This run uses the ASAP7 PDK with modified .lib files. The gates' delay, capacitance and power values were changed, so the results differ from those of the original ASAP7. The other PDK files (.lef, .gds, wire RC) are unchanged.

## src/rtl/di_arb_pkg.sv

```systemverilog
// Shared types and widths for the device-interface bus arbiter.
package di_arb_pkg;

  localparam int EP_W   = 16;
  localparam int ADDR_W = 16;
  localparam int DATA_W = 16;

  localparam logic [DATA_W-1:0] ERR_DATA_DEFAULT = 16'hDEAD;

  typedef enum logic [1:0] {
    IDLE,
    ISSUE,
    WAIT,
    DONE
  } state_e;

endpackage

```

## src/rtl/di_arbiter.sv

```systemverilog
// Round-robin arbiter sharing the device-interface register bus between the
// host command decoder (master 0) and the on-chip register sequencer (master 1).
//
// state | meaning
// IDLE  | sample requests, grant and latch the winner's fields
// ISSUE | single-cycle diWrite/diRead strobe
// WAIT  | wait for rdwr_ready, abort with error after TIMEOUT cycles
// DONE  | one-cycle ack with rdata/err to the granted master
module di_arbiter
  import di_arb_pkg::*;
#(
  parameter int                TIMEOUT  = 64,
  parameter logic [DATA_W-1:0] ERR_DATA = ERR_DATA_DEFAULT
) (
  input  logic              if_clock,
  input  logic              reset,

  input  logic              m0_req,
  input  logic              m0_write,
  input  logic [EP_W-1:0]   m0_ep,
  input  logic [ADDR_W-1:0] m0_addr,
  input  logic [DATA_W-1:0] m0_wdata,
  output logic              m0_ack,
  output logic [DATA_W-1:0] m0_rdata,
  output logic              m0_err,

  input  logic              m1_req,
  input  logic              m1_write,
  input  logic [EP_W-1:0]   m1_ep,
  input  logic [ADDR_W-1:0] m1_addr,
  input  logic [DATA_W-1:0] m1_wdata,
  output logic              m1_ack,
  output logic [DATA_W-1:0] m1_rdata,
  output logic              m1_err,

  output logic [EP_W-1:0]   diEpAddr,
  output logic [ADDR_W-1:0] diRegAddr,
  output logic [DATA_W-1:0] diRegDataIn,
  output logic              diWrite,
  output logic              diRead,
  input  logic [DATA_W-1:0] diRegDataOut,
  input  logic              rdwr_ready,
  output logic              busy
);

  localparam int               CNT_W    = $clog2(TIMEOUT);
  localparam logic [CNT_W-1:0] CNT_LAST = CNT_W'(TIMEOUT - 1);

  state_e            state_q;
  logic              last_grant_q;
  logic              gnt_q;
  logic              wr_q;
  logic [CNT_W-1:0]  cnt_q;

  logic              pick_m1;
  logic [DATA_W-1:0] done_data;
  logic              done_err;

  // On a tie the master that did not win last time gets the bus.
  always_comb begin
    pick_m1   = m1_req && (!m0_req || !last_grant_q);
    done_err  = !rdwr_ready;
    done_data = '0;
    if (!wr_q) done_data = rdwr_ready ? diRegDataOut : ERR_DATA;
  end

  always_ff @(posedge if_clock) begin
    if (reset) begin
      state_q      <= IDLE;
      last_grant_q <= 1'b1;
      gnt_q        <= 1'b0;
      wr_q         <= 1'b0;
      cnt_q        <= '0;
      m0_ack       <= 1'b0;
      m0_rdata     <= '0;
      m0_err       <= 1'b0;
      m1_ack       <= 1'b0;
      m1_rdata     <= '0;
      m1_err       <= 1'b0;
      diEpAddr     <= '0;
      diRegAddr    <= '0;
      diRegDataIn  <= '0;
      diWrite      <= 1'b0;
      diRead       <= 1'b0;
      busy         <= 1'b0;
    end else begin
      m0_ack  <= 1'b0;
      m1_ack  <= 1'b0;
      diWrite <= 1'b0;
      diRead  <= 1'b0;
      case (state_q)
        IDLE: begin
          if (m0_req || m1_req) begin
            gnt_q       <= pick_m1;
            wr_q        <= pick_m1 ? m1_write : m0_write;
            diEpAddr    <= pick_m1 ? m1_ep    : m0_ep;
            diRegAddr   <= pick_m1 ? m1_addr  : m0_addr;
            diRegDataIn <= pick_m1 ? m1_wdata : m0_wdata;
            diWrite     <= pick_m1 ? m1_write : m0_write;
            diRead      <= pick_m1 ? !m1_write : !m0_write;
            busy        <= 1'b1;
            state_q     <= ISSUE;
          end
        end
        ISSUE: begin
          cnt_q   <= '0;
          state_q <= WAIT;
        end
        WAIT: begin
          if (rdwr_ready || cnt_q == CNT_LAST) begin
            if (gnt_q) begin
              m1_ack   <= 1'b1;
              m1_rdata <= done_data;
              m1_err   <= done_err;
            end else begin
              m0_ack   <= 1'b1;
              m0_rdata <= done_data;
              m0_err   <= done_err;
            end
            state_q <= DONE;
          end else begin
            cnt_q <= cnt_q + 1'b1;
          end
        end
        DONE: begin
          m0_rdata     <= '0;
          m0_err       <= 1'b0;
          m1_rdata     <= '0;
          m1_err       <= 1'b0;
          last_grant_q <= gnt_q;
          busy         <= 1'b0;
          state_q      <= IDLE;
        end
        default: state_q <= IDLE;
      endcase
    end
  end

endmodule
```

## config.mk

```make
export PLATFORM = asap7
export DESIGN_NAME = di_arbiter
export DESIGN_NICKNAME = d
export VERILOG_FILES = /design/src/rtl/di_arb_pkg.sv /design/src/rtl/di_arbiter.sv
export SDC_FILE = /design/constraint.sdc
export NUM_CORES = 1
export LEC_CHECK = 0
export BUFFER_PORTS_ARGS = -buffer_cell BUFx3_ASAP7_75t_R
export CAP_MARGIN = 5
export CORE_MARGIN = 1.2
export CORE_UTILIZATION = 35
export CORNER = TC
export CTS_CLUSTER_SIZE = 28
export DETAILED_ROUTE_END_ITERATION = 10
export PLACE_DENSITY = 0.72
export SKIP_LAST_GASP = 1
export SYNTH_ARGS = -nofsm -noshare
export SYNTH_HDL_FRONTEND = slang
export SYNTH_SLANG_ARGS = --single-unit
export TC_NLDM_LIB_FILES = /design/modified/asap7sc7p5t_AO_RVT_TT_nldm_211120.lib /design/modified/asap7sc7p5t_INVBUF_RVT_TT_nldm_220122.lib /design/modified/asap7sc7p5t_OA_RVT_TT_nldm_211120.lib /design/modified/asap7sc7p5t_SIMPLE_RVT_TT_nldm_211120.lib /design/modified/asap7sc7p5t_SEQ_RVT_TT_nldm_220123.lib
```

## constraint.sdc

```tcl
# times in ps, capacitances in fF
create_clock -name if_clock -period 370 [get_ports if_clock]
set_input_delay 55.5 -clock if_clock [delete_from_list [all_inputs] [get_ports if_clock]]
set_output_delay 55.5 -clock if_clock [all_outputs]
set_load 0.5 [all_outputs]
```

## asap7_excerpts/config.mk

```make
# From asap7/config.mk (excerpt)
# The design's config.mk overrides what is set with ?=.
export DONT_USE_CELLS          = *x1p*_ASAP7* *xp*_ASAP7*
export DONT_USE_CELLS          += SDF* ICG*
export IO_PLACER_H             ?= M4
export IO_PLACER_V             ?= M5
export MIN_ROUTING_LAYER       ?= M2
export MIN_CLK_ROUTING_LAYER   ?= M4
export MAX_ROUTING_LAYER       ?= M7
```

## asap7_excerpts/tech.lef

```lef
# From asap7/lef/asap7_tech_1x_201209.lef (excerpt)
LAYER M2
  TYPE ROUTING ;
  DIRECTION HORIZONTAL ;
  WIDTH 0.018 ;
  PITCH 0.045 0.036 ;
END M2
LAYER M3
  TYPE ROUTING ;
  DIRECTION VERTICAL ;
  PITCH 0.036 ;
  WIDTH 0.018 ;
END M3
LAYER M4
  TYPE ROUTING ;
  DIRECTION HORIZONTAL ;
  PITCH 0.048 ;
  WIDTH 0.024 ;
END M4
LAYER M5
  TYPE ROUTING ;
  DIRECTION VERTICAL ;
  PITCH 0.048 ;
  WIDTH 0.024 ;
END M5
LAYER M6
  TYPE ROUTING ;
  DIRECTION HORIZONTAL ;
  PITCH 0.064 ;
  WIDTH 0.032 ;
END M6
LAYER M7
  TYPE ROUTING ;
  DIRECTION VERTICAL ;
  PITCH 0.064 ;
  WIDTH 0.032 ;
  TYPE ROUTING ;
  DIRECTION VERTICAL ;
END M7
# From asap7/lef/asap7sc7p5t_28_R_1x_220121a.lef (excerpt)
SITE asap7sc7p5t
  CLASS CORE ;
  SIZE 0.054 BY 0.270 ;
END asap7sc7p5t
```

## asap7_excerpts/setRC.tcl

```tcl
# From asap7/setRC.tcl (excerpt)
# Resistance in kohm and capacitance in fF, per um of wire. Final timing uses extracted values instead.
set_layer_rc -layer M2 -resistance 4.62311E-02 -capacitance 1.84542E-01
set_layer_rc -layer M3 -resistance 3.63251E-02 -capacitance 1.53955E-01
set_layer_rc -layer M4 -resistance 2.03083E-02 -capacitance 1.89434E-01
set_layer_rc -layer M5 -resistance 1.93005E-02 -capacitance 1.71593E-01
set_layer_rc -layer M6 -resistance 1.18619E-02 -capacitance 1.76146E-01
set_layer_rc -layer M7 -resistance 1.25311E-02 -capacitance 1.47030E-01
set_wire_rc -signal -resistance 3.23151E-02 -capacitance 1.73323E-01
set_wire_rc -clock -resistance 5.13971E-02 -capacitance 1.44549E-01
```

## asap7_excerpts/modified/cells.lib

```liberty
/* modified .lib (not the original values) */
/* Excerpt of the modified library that the flow read. Cells: for some kinds of gate, the type with
   the most total area after synthesis of the first run. Some cells of the worst setup path after
   synthesis of the first run are included. Delay tables are given for some arcs of that path, cut
   to the rows and columns near its slews and loads. Of an arc's conditions, only those that set its
   delay on the path are kept. Further tables are examples, with their first few index points only.
   All files have the units and conditions of the first. Everything else is left out. */
/* /design/modified/asap7sc7p5t_AO_RVT_TT_nldm_211120.lib (modified) */
library (asap7sc7p5t_AO_RVT_TT_nldm_211120) {
  delay_model : table_lookup;
  capacitive_load_unit (1,ff);
  leakage_power_unit : "1pW";
  time_unit : "1ps";
  voltage_unit : "1V";
  nom_voltage : 0.7;
  lu_table_template (delay_template_7x7_x1) {
    variable_1 : input_net_transition;
    variable_2 : total_output_net_capacitance;
  }
  cell (AO32x1_ASAP7_75t_R) {
    area : 0.11664;
    leakage_power () {
      value : 218.864;
    }
    pin (Y) {
      direction : output;
      function : "(A1 * A2 * A3) + (B1 * B2)";
      timing () {
        related_pin : "A1";
        timing_sense : positive_unate;
        timing_type : combinational;
        cell_rise (delay_template_7x7_x1) {
          index_1 ("5, 10");
          index_2 ("0.72, 1.44, 2.88");
          values ( \
            "12.9622, 15.112, 18.8787", \
            "13.7197, 15.901, 19.6662" \
          );
        }
      }
    }
    pin (A1) {
      direction : input;
      capacitance : 0.467231;
    }
    pin (A2) {
      direction : input;
      capacitance : 0.387691;
    }
    pin (A3) {
      direction : input;
      capacitance : 0.432754;
    }
    pin (B1) {
      direction : input;
      capacitance : 0.412037;
    }
    pin (B2) {
      direction : input;
      capacitance : 0.373054;
    }
  }
}
/* /design/modified/asap7sc7p5t_INVBUF_RVT_TT_nldm_220122.lib (modified) */
library (asap7sc7p5t_INVBUF_RVT_TT_nldm_211120) {
  lu_table_template (delay_template_7x7_x1) {
    variable_1 : input_net_transition;
    variable_2 : total_output_net_capacitance;
  }
  power_lut_template (power_template_7x7_x1) {
    variable_1 : input_transition_time;
    variable_2 : total_output_net_capacitance;
  }
  cell (BUFx2_ASAP7_75t_R) {
    area : 0.0729;
    leakage_power () {
      value : 306.958;
    }
    pin (Y) {
      direction : output;
      function : "A";
      timing () {
        related_pin : "A";
        timing_sense : positive_unate;
        timing_type : combinational;
        cell_fall (delay_template_7x7_x1) {
          index_1 ("5, 10, 20");
          index_2 ("5.76, 11.52");
          values ( \
            "16.3361, 22.2398", \
            "17.3777, 23.2817", \
            "19.5295, 25.4957" \
          );
        }
      }
      internal_power () {
        related_pin : "A";
        rise_power (power_template_7x7_x1) {
          index_1 ("5, 10, 20");
          index_2 ("1.44, 2.88, 5.76");
          values ( \
            "0.163365, 0.171178, 0.178232", \
            "0.159939, 0.167103, 0.175092", \
            "0.152807, 0.15738, 0.16251" \
          );
        }
      }
    }
    pin (A) {
      direction : input;
      capacitance : 0.619764;
    }
  }
  cell (INVx1_ASAP7_75t_R) {
    area : 0.04374;
    leakage_power () {
      value : 98.7365;
    }
    pin (Y) {
      direction : output;
      function : "!A";
      timing () {
        related_pin : "A";
        timing_sense : negative_unate;
        timing_type : combinational;
        cell_rise (delay_template_7x7_x1) {
          index_1 ("20, 40, 80");
          index_2 ("2.88, 5.76");
          values ( \
            "13.3337, 20.4482", \
            "17.7887, 25.176", \
            "24.4066, 34.2213" \
          );
        }
      }
    }
    pin (A) {
      direction : input;
      capacitance : 0.539337;
    }
  }
}
/* /design/modified/asap7sc7p5t_OA_RVT_TT_nldm_211120.lib (modified) */
library (asap7sc7p5t_OA_RVT_TT_nldm_211120) {
  lu_table_template (delay_template_7x7_x1) {
    variable_1 : input_net_transition;
    variable_2 : total_output_net_capacitance;
  }
  power_lut_template (power_template_7x7_x1) {
    variable_1 : input_transition_time;
    variable_2 : total_output_net_capacitance;
  }
  cell (OA211x2_ASAP7_75t_R) {
    area : 0.11664;
    leakage_power () {
      value : 408.791;
    }
    pin (Y) {
      direction : output;
      function : "(A1 * B * C) + (A2 * B * C)";
      internal_power () {
        related_pin : "C";
        when : "(!A1 * A2 * B)";
        rise_power (power_template_7x7_x1) {
          index_1 ("5, 10, 20");
          index_2 ("1.44, 2.88, 5.76");
          values ( \
            "0.142312, 0.146986, 0.152959", \
            "0.140821, 0.145601, 0.151984", \
            "0.13976, 0.144173, 0.150172" \
          );
        }
      }
    }
    pin (A1) {
      direction : input;
      capacitance : 0.575949;
    }
    pin (A2) {
      direction : input;
      capacitance : 0.609951;
    }
    pin (B) {
      direction : input;
      capacitance : 0.464698;
    }
    pin (C) {
      direction : input;
      capacitance : 0.477256;
    }
  }
  cell (OA21x2_ASAP7_75t_R) {
    area : 0.10206;
    pin (Y) {
      direction : output;
      function : "(A1 * B) + (A2 * B)";
      timing () {
        related_pin : "B";
        timing_sense : positive_unate;
        timing_type : combinational;
        when : "(A1 * !A2)";
        cell_rise (delay_template_7x7_x1) {
          index_1 ("20, 40");
          index_2 ("1.44, 2.88, 5.76");
          values ( \
            "21.6999, 24.8561, 30.3442", \
            "25.1939, 28.3885, 33.9246" \
          );
        }
      }
    }
    pin (A1) {
      direction : input;
      capacitance : 0.654527;
    }
    pin (A2) {
      direction : input;
      capacitance : 0.690171;
    }
    pin (B) {
      direction : input;
      capacitance : 0.675732;
    }
  }
}
/* /design/modified/asap7sc7p5t_SIMPLE_RVT_TT_nldm_211120.lib (modified) */
library (asap7sc7p5t_SIMPLE_RVT_TT_nldm_211120) {
  lu_table_template (delay_template_7x7_x1) {
    variable_1 : input_net_transition;
    variable_2 : total_output_net_capacitance;
  }
  cell (AND2x2_ASAP7_75t_R) {
    area : 0.08748;
    leakage_power () {
      value : 311.555;
    }
    pin (Y) {
      direction : output;
      function : "(A * B)";
    }
    pin (A) {
      direction : input;
      capacitance : 0.44466;
    }
    pin (B) {
      direction : input;
      capacitance : 0.484216;
    }
  }
  cell (AND3x1_ASAP7_75t_R) {
    area : 0.08748;
    pin (Y) {
      direction : output;
      function : "(A * B * C)";
      timing () {
        related_pin : "B";
        timing_sense : positive_unate;
        timing_type : combinational;
        cell_rise (delay_template_7x7_x1) {
          index_1 ("20, 40");
          index_2 ("0.72, 1.44");
          values ( \
            "20.8259, 23.7629", \
            "23.9021, 26.9397" \
          );
        }
      }
    }
    pin (A) {
      direction : input;
      capacitance : 0.542575;
    }
    pin (B) {
      direction : input;
      capacitance : 0.508774;
    }
    pin (C) {
      direction : input;
      capacitance : 0.508107;
    }
  }
  cell (NAND2x1_ASAP7_75t_R) {
    area : 0.08748;
    leakage_power () {
      value : 250.898;
    }
    pin (Y) {
      direction : output;
      function : "(!A) + (!B)";
      timing () {
        related_pin : "A";
        timing_sense : negative_unate;
        timing_type : combinational;
        cell_rise (delay_template_7x7_x1) {
          index_1 ("5, 10");
          index_2 ("0.72, 1.44");
          values ( \
            "6.84889, 8.80526", \
            "7.98105, 10.0016" \
          );
        }
      }
    }
    pin (A) {
      direction : input;
      capacitance : 1.00008;
    }
    pin (B) {
      direction : input;
      capacitance : 1.00023;
    }
  }
  cell (NOR2x1_ASAP7_75t_R) {
    area : 0.08748;
    leakage_power () {
      value : 229.776;
    }
    pin (Y) {
      direction : output;
      function : "(!A * !B)";
      timing () {
        related_pin : "A";
        timing_sense : negative_unate;
        timing_type : combinational;
        cell_rise (delay_template_7x7_x1) {
          index_1 ("5, 10, 20");
          index_2 ("0.72, 1.44");
          values ( \
            "7.50189, 9.76969", \
            "8.71725, 11.003", \
            "10.6469, 13.1903" \
          );
        }
      }
    }
    pin (A) {
      direction : input;
      capacitance : 0.831129;
    }
    pin (B) {
      direction : input;
      capacitance : 0.844259;
    }
  }
  cell (OR2x2_ASAP7_75t_R) {
    area : 0.08748;
    leakage_power () {
      value : 303.376;
    }
    pin (Y) {
      direction : output;
      function : "(A) + (B)";
      timing () {
        related_pin : "A";
        timing_sense : positive_unate;
        timing_type : combinational;
        cell_rise (delay_template_7x7_x1) {
          index_1 ("5, 10");
          index_2 ("1.44, 2.88, 5.76");
          values ( \
            "12.7093, 15.0267, 19.1723", \
            "13.9211, 16.2495, 20.397" \
          );
        }
      }
    }
    pin (A) {
      direction : input;
      capacitance : 0.506717;
    }
    pin (B) {
      direction : input;
      capacitance : 0.520764;
    }
  }
  cell (XOR2x2_ASAP7_75t_R) {
    area : 0.16038;
    leakage_power () {
      value : 416.373;
    }
    pin (Y) {
      direction : output;
      function : "(A * !B) + (!A * B)";
      timing () {
        related_pin : "A";
        timing_sense : positive_unate;
        timing_type : combinational;
        when : "!B";
        cell_rise (delay_template_7x7_x1) {
          index_1 ("5, 10");
          index_2 ("1.44, 2.88");
          values ( \
            "20.3816, 23.8383", \
            "21.449, 24.9032" \
          );
        }
      }
    }
    pin (A) {
      direction : input;
      capacitance : 0.773503;
    }
    pin (B) {
      direction : input;
      capacitance : 0.816506;
    }
  }
}
/* /design/modified/asap7sc7p5t_SEQ_RVT_TT_nldm_220123.lib (modified) */
library (asap7sc7p5t_SEQ_RVT_TT_nldm_220123) {
  lu_table_template (delay_template_7x7) {
    variable_1 : input_net_transition;
    variable_2 : total_output_net_capacitance;
  }
  power_lut_template (passive_power_template_7x1) {
    variable_1 : input_transition_time;
  }
  cell (DFFHQNx1_ASAP7_75t_R) {
    area : 0.2916;
    leakage_power () {
      value : 415.824;
    }
    pin (QN) {
      direction : output;
      function : "IQN";
      timing () {
        related_pin : "CLK";
        timing_sense : non_unate;
        timing_type : rising_edge;
        cell_rise (delay_template_7x7) {
          index_1 ("5, 10, 20");
          index_2 ("0.72, 1.44");
          values ( \
            "26.2559, 28.9848", \
            "27.2223, 29.9542", \
            "29.047, 31.7797" \
          );
        }
      }
    }
    pin (CLK) {
      direction : input;
      capacitance : 0.398778;
      internal_power () {
        when : "(!D * !QN)";
        fall_power (passive_power_template_7x1) {
          index_1 ("5, 10");
          values ( \
            "0.70582, 0.701598" \
          );
        }
      }
    }
    pin (D) {
      direction : input;
      capacitance : 0.46941;
    }
    ff (IQN,IQNN) {
      clocked_on : "CLK";
      next_state : "!D";
    }
  }
}
```

# results with the modified .lib
Word level (Yosys, flattened, before mapping)
Cells that the tools add are included.

Output and inout bits: 87. Bits in registers: 98. Bits of input ports: 119. Word-level logic and storage cells: 80.

Equality and inequality tests: 9. Muxes and demuxes: 28. Reductions and logical operators: 21. Bitwise gates (word level): 4. Add/sub/neg operators: 1.

Operator list (number): 16-bit two-way mux (9); 16-bit case mux with 2 select lines (2); 6-bit case mux with 2 select lines (1); 2-bit != test (second input constant) (5); 1-bit two-way mux (9); 2-bit case mux with 4 select lines (1); 2-bit AND reduction (4); 6-bit by 1-bit adder with 6-bit output (second input constant) (1); 6-bit == test (second input constant) (1); 6-bit two-way mux (1); 1-bit case mux with 2 select lines (3); 3-bit AND reduction (2); 2-bit nonzero test (3); 3-bit OR reduction (2); 1-bit logical NOT (5); 2-bit == test (second input constant) (2); 2-bit two-way mux (2); 1-bit inverter (4); 1-bit logical OR (3); 2-bit by 1-bit == test with 1-bit output (second input constant) (1); 2-bit logical NOT (1); 1-bit logical AND (1).

Depth between registers and ports, before layout
Gate-level depths: netlist of the first run.

Word-level depth: 5. Depth in mapped cells: 7. Mapped depth without buffers: 4.

Worst setup path after synthesis of the first run
No wires, ideal clock.

Path type: in2reg. Start point: input reset. End point: register m1_rdata[10]. Arrival: 174.4 ps. Cell stages on the path: 6. Buffers on the path: 2. Required time: 361.7 ps. Setup slack: 187.3 ps. Path through: BUFx2 -> INVx1 -> AND3x1 -> BUFx2 -> OA21x2 -> OA21x2.

RTL lines: start, declared (RTL line di_arbiter.sv:16) `input logic reset,`; end signal, assigned (RTL line di_arbiter.sv:113) `m1_rdata <= done_data;`; end, declared (RTL line di_arbiter.sv:33) `output logic [DATA_W-1:0] m1_rdata,`.

Worst setup path in the final report of the first run
Start point: input rdwr_ready. End point: register m0_rdata[2].

Cells in the longest elaborated chain, start to end: 5. Elaborated cells between the ends (all ways): 8. Classes of those cells: 1 x eq/ne; 5 x mux; 2 x reduce/logical.

RTL lines: start, declared (RTL line di_arbiter.sv:42) `input logic rdwr_ready,`; 16-bit two-way mux (2 in series) (RTL line di_arbiter.sv:64) `if (!wr_q) done_data = rdwr_ready ? diRegDataOut : ERR_DATA;`; 16-bit two-way mux (RTL line di_arbiter.sv:111) `if (gnt_q) begin`; 16-bit two-way mux (RTL line di_arbiter.sv:110) `if (rdwr_ready || cnt_q == CNT_LAST) begin`; 16-bit case mux with 2 select lines (RTL line di_arbiter.sv:91) `case (state_q)`; end signal, assigned (RTL line di_arbiter.sv:117) `m0_rdata <= done_data;`; end, declared (RTL line di_arbiter.sv:24) `output logic [DATA_W-1:0] m0_rdata,`.

Several ways; a longest one is shown, not always the timed one. The select of a mux whose other input is x is not followed. A chain may end at the register's enable or synchronous reset.

Use of the excerpt's cells after synthesis of the first run
Cells by type: DFFHQNx1 (number 98, area of all instances 28.577 µm²); OA211x2 (number 73, area of all instances 8.515 µm²); BUFx2 (number 99, area of all instances 7.217 µm²); AO32x1 (number 52, area of all instances 6.065 µm²); INVx1 (number 99, area of all instances 4.330 µm²); OA21x2 (number 27, area of all instances 2.756 µm²); AND2x2 (number 12, area of all instances 1.050 µm²); NOR2x1 (number 9, area of all instances 0.787 µm²); AND3x1 (number 8, area of all instances 0.700 µm²); OR2x2 (number 4, area of all instances 0.350 µm²); NAND2x1 (number 3, area of all instances 0.262 µm²); XOR2x2 (number 1, area of all instances 0.160 µm²); other types (15) (number 110, area of all instances 11.620 µm²); total (number 595, area of all instances 72.390 µm²).

Slew, load and delay along the worst setup path after synthesis of the first run
No wires, ideal clock.

Path type: in2reg. Input arrival: 55.5 ps.

Arcs: BUFx2 (timing arc A to Y, edges fall to fall, input transition 0.0 ps, fanout 10, output load 11.01 fF, cell delay 20.7 ps); INVx1 (timing arc A to Y, edges fall to rise, input transition 24.9 ps, fanout 7, output load 3.83 fF, cell delay 16.8 ps); AND3x1 (timing arc B to Y, edges rise to rise, input transition 24.0 ps, fanout 2, output load 1.30 fF, cell delay 23.8 ps); BUFx2 (timing arc A to Y, edges rise to rise, input transition 14.1 ps, fanout 10, output load 6.76 fF, cell delay 19.3 ps); OA21x2 (timing arc B to Y, edges rise to rise, input transition 20.3 ps, fanout 2, output load 1.18 fF, cell delay 21.2 ps); OA21x2 (timing arc A1 to Y, edges rise to rise, input transition 9.6 ps, fanout 1, output load 0.47 fF, cell delay 17.2 ps).

Arrival: 174.4 ps. Required time: 361.7 ps. Setup slack: 187.3 ps.

# results with the modified .lib
==> flow_summary.ini, run 1 <==
[clock_tree]
hold_buffers = 0
htree_levels = 3
numClockSinks = 98
clkLatencyLatePin_ps = 39
postCtsResizedCells = 0
cts_tree = built
cts-root-buf = BUFx4
clkSlewWorstSetupHoldPaths_ps = 18
numCtsBuffers = 9
cts_buffer_depth = 2
cts_setup_buffers = 0

[routing]
highest_layer = M5
wl_per_cell_um = 2.20
wirelength_um = 1800
wl_m4_um = 310
m2_length_um = 656
m3_length_um = 755
drt_iter0_drc = 210
drcViolationCount = 0
via_count = 5802
dr.pass1.iters = 4
ant_nets = 0
via_per_inst = 7.07

[synth]
synth_top_cell_by_area = DFFHQNx1
synth_cells = 595
yosysWarningCount = 1
synth_area_leaders = DFFHQNx1 39%, OA211x2 12%, BUFx2 10%, AO32x1 8.4%, AO21x1 7.1%
ys_seq_area_frac = 0.395
synth_top_area_frac = 0.395
ys_seq_elements = 98
synth_common_cells = 99 x BUFx2, 99 x INVx1, 98 x DFFHQNx1, 73 x OA211x2, 59 x AO21x1
netlist-cell-type-count = 27
syn_nets = 714
synthArstFlopShare = 0
synth_ff_type = DFFHQNx1
syn_area_um2 = 72.4
syn_area_per_cell_um2 = 0.122

[critical_path]
startpoint = rdwr_ready
required_ps = 405
worst-path-buf-inv = 2
cp_max_fo = 36
crit_arrival_ps = 265
cp-start-kind = primary input
path_cells = BUFx3, INVx1, OA211x2, NOR2x2, AO21x2
crit_type = in -> reg
end_kind = register
cp_top_family = compound AO/OA/AOI/OAI gates
critPathMaxStageDelay_ps = 85
crit_path_top_delay_cell = OA211x2
r2r_start = cnt_q[0]

[floorplanning]
die-area_um2 = 282
start_util = 0.360
rows = 52
core_area_um2 = 201
io_pins = 206
die_w_um = 16.8
die_y_um = 16.8

[sta]
setup_viol = 0
maxSlewHeadroom = 0.541
fin_crit_sh = 0.620
fin_skew_ps = 2.79
fmax_mhz = 4360
timing.hold.ws_ps = 33.8
tightest_slew_ps = 147
finalSetupTns_ps = 0
setup_slack_ps = 140
rsz0062_at_grt = false
slew_viol_final = 0
timing.final.crit_period_ps = 230
hold_viol_final = 0

[status]
outcome = finished clean

[run]
cap_violations = 0

[grt]
grt_overflow = 0
grt_pass1_vias = 5385
grt_max_degree = 54
track_usage = 0.0751
grt_pass1_wl_um = 2740

[place]
dpl.hpwl_um = 1290
io_buffers = 205
dpl_cell_area_um2 = 85.8
dp_slack_ps = 107
gp_congestion = 0.531

[layout]
diodes = 0
drive_gt1_frac = 0.509
area_growth_pct = 20.7
final_nets = 832
final_area_um2 = 87.3

[worst_hold_path]
holdCritPathClass = reg -> reg
min_from = diRegAddr[13]

[power]
p_leak_nw = 184
ir_drop_v = 0.00224
power-per-cell-area_nw_per_um2 = 9720
[registers in the layout, indices dropped and copies added (netlist names), 2 cells and up]
name,cells
diRegDataIn,16
state_q,2
m1_rdata,16
cnt_q,6
diEpAddr,16
m0_rdata,16
diRegAddr,16
[logic make-up (layout without fill, tap and decap cells)]
logic type             Yosys count  count (layout)  synth area share
AO/OA/AOI/OAI                  247             247             0.371
AND/OR/NAND/NOR                 45              45            0.0574
buffers and inverters          204             326             0.174
XOR/XNOR                         1               1           0.00222
flip-flops                      98              98             0.395
[metrics by stage]
| stage | cells | utilization | power, W |
|---|---|---|---|
| floorplan | 595 | - | 0.000648 |
| global placement | 805 | 0.426 | 0.000703 |
| detailed placement | 806 | 0.427 | 0.000706 |
| CTS | 821 | 0.435 | 0.000854 |
| global route | 821 | 0.435 | 0.000873 |
| finish | 821 | 0.435 | 0.000849 |
[final cells by class]
type | instances | area [um2]
clock buffer | 12 | 1.27
timing repair buffer | 212 | 18.7
inverter | 99 | 4.33
sequential | 98 | 28.6
tap | 104 | 3.03
multi-input combinational | 293 | 31.2
fill | 991 | 114
clock inverter | 3 | 0.248
[report_power, final]
part / total, W / switching, W / internal [W]
Combinational: 0.000218 / 0.000106 / 0.000112
Sequential: 0.000474 / 0.0000155 / 0.000458
Clock: 0.000158 / 0.0000963 / 0.0000614
[path summary, 6_finish.rpt]
path	depth (start not counted)	endpoint	slack [ps]
setup / recovery	5	m0_rdata[2]	140
setup reg to reg	4	m0_rdata[2]	144
hold reg to reg	2	diRegAddr[13]	34
hold / removal	2	diRegAddr[13]	34
[tightest hold or removal path, cell delays in order (launching register included)]
cell and delay [ps]:
DFFHQNx1 27, INVx1 5, AO32x1 10
[per-layer routing]
layer | global-route usage | vias up
M1 | - | 2280
M6 | 0 | 0
M2 | 0.160 | 2986
M3 | 0.127 | 440
M5 | 0.0240 | 0
M4 | 0.0628 | 96
M7 | 0 | -
[placed cells by master, fill, tap and decap left out, drive strengths merged]
cell    instances
NOR2           10
OR4             1
OA22            1
BUF           224
AO32           52
XOR2            1
AO21           76
NAND2           3
OAI22          11
AND4            3
OA211          73
AOI21           2
AO221           3
OR3             3
OAI21           2
AND3            8
AND2           12
OA21           27
INV           102
DFFHQN         98
OR2             5
No activity file was read; power rests on OpenSTA's default activity.
==> run 2, diff against run 1 <==
==> constraint.sdc (replaced) <==
# times in ps, capacitances in fF
create_clock -name if_clock -period 235 [get_ports if_clock]
set_input_delay 35.25 -clock if_clock [delete_from_list [all_inputs] [get_ports if_clock]]
set_output_delay 35.25 -clock if_clock [all_outputs]
set_load 0.5 [all_outputs]
# results with the modified .lib
==> run 2 against run 1 <==
  * Global-route usage up 0.18 points
  * Sequential power up 57%
  * Final area up 1.7%
  * Critical path depth unchanged
  * Non-clock buffer count up 7
  * Flip-flop and latch count unchanged
  * Clock-buffer cell count unchanged
  * Power up 63%
  * Clock power up 87%
  * Routed wire length up 1.2%
  * Critical path type is now reg -> reg
  * Critical endpoint is now m0_rdata[11]
==> flow_summary.ini, run 2 (same netlist as run 1, synthesis figures left out) <==
[grt]
track_usage = 0.0768
grt_pass1_vias = 5449
grt_overflow = 0
grt_max_degree = 54
grt_pass1_wl_um = 2800

[sta]
fin_crit_sh = 0.854
setup_slack_ps = 34.4
slew_viol_final = 0
timing.final.crit_period_ps = 201
fin_skew_ps = 2.86
tightest_slew_ps = 103
hold_viol_final = 0
setup_viol = 0
finalSetupTns_ps = 0
maxSlewHeadroom = 0.677
fmax_mhz = 4980
rsz0062_at_grt = false

[clock_tree]
htree_levels = 3
cts-root-buf = BUFx4
cts_setup_buffers = 0
postCtsResizedCells = 0
numClockSinks = 98
numCtsBuffers = 9
cts_tree = built
clkSlewWorstSetupHoldPaths_ps = 18
cts_buffer_depth = 2
hold_buffers = 0
clkLatencyLatePin_ps = 39

[power]
p_leak_nw = 187
ir_drop_v = 0.00353
power-per-cell-area_nw_per_um2 = 15600
power_w = 0.00139

[routing]
drcViolationCount = 0
ant_nets = 0
dr.pass1.iters = 4
via_count = 5906
wl_m4_um = 305
drt_iter0_drc = 235
m3_length_um = 744
m2_length_um = 674
wl_per_cell_um = 2.20
via_per_inst = 7.12
wirelength_um = 1830

[layout]
final_common_cell = BUFx3
final_area_um2 = 88.8
area_growth_pct = 22.7
diodes = 0
layout_common_cells = 217 x BUFx3, 99 x INVx1, 98 x DFFHQNx1, 73 x OA211x2, 59 x AO21x1
drive_gt1_frac = 0.514
final_util = 0.442
final_nets = 839

[floorplanning]
die-area_um2 = 282
io_pins = 206
rows = 52
die_y_um = 16.8
die_w_um = 16.8
start_util = 0.360
core_area_um2 = 201

[critical_path]
r2r-end = m0_rdata[11]
crit_type = reg -> reg
reg2reg_depth = 5
crit_path_top_delay_cell = DFFHQNx1
crit_arrival_ps = 233
required_ps = 267
cp_max_fo = 36
r2r_start = cnt_q[0]
reg2reg_slack_ps = 34
cp-start-kind = register
end_kind = register
path_cells = OR4x2, OA211x2, BUFx3, NOR2x2, AO21x2
critPathMaxStageDelay_ps = 39

[place]
dp_slack_ps = 44.5
io_buffers = 205
gp_congestion = 0.540
dpl_cell_area_um2 = 86.4
dpl.hpwl_um = 1340

[worst_hold_path]
worstHoldEndpoint = diRead
hold_depth = 3
holdCritPathClass = in -> reg
min_from = m0_write

[run]
cap_violations = 0

[status]
outcome = finished clean
run 2: how the worst max path moves through the flow:
stage,depth (start not counted),endpoint,from,slack (ps)
after floorplan,6,m0_rdata[0],cnt_q[0],67
after global placement,5,m0_rdata[15],cnt_q[0],46
after detailed placement,5,m0_rdata[5],cnt_q[0],44
after CTS,5,m0_rdata[11],cnt_q[0],41
after global routing,5,m0_rdata[11],cnt_q[0],33
final,5,m0_rdata[11],cnt_q[0],34
run 2: final cells by class:
class | instances | area (um2)
clock inverters | 4 | 0.802
repair buffers | 219 | 19.3
flip-flops and latches | 98 | 28.6
clock buffers | 12 | 1.59
multi-input cells | 293 | 31.2
inverters | 99 | 4.33
fillers | 995 | 112
well taps | 104 | 3.03
run 2: per-layer routing:
| metal | up-vias | track usage | part of all wire |
|---|---|---|---|
| M7 | - | 0 | 0 |
| M3 | 423 | 0.125 | 0.41 |
| M5 | 2 | 0.0287 | 0.054 |
| M4 | 111 | 0.0607 | 0.17 |
| M2 | 3073 | 0.169 | 0.37 |
| M6 | 2 | 0 | 0 |
| M1 | 2295 | - | - |
run 2: power breakdown:
group | internal, W | switching (W)
clock network | 0.000132 | 0.000163
registers | 0.000720 | 0.0000257
logic | 0.000177 | 0.000167
total | 0.00103 | 0.000356
run 2: worst max-delay path: cells and delay by family (launching register included):
kind / cells / cell delay [ps]
compound gates: 2 / 45
buf+inv: 1 / 29
flops: 1 / 39
simple gates: 2 / 67
run 2: through the flow:
stage	instances	hold WS, ps
after floorplan	595	33.2
after global placement	813	33.8
after detailed placement	813	34.0
after CTS	829	15.6
after global routing	829	15.7
final	829	17.4
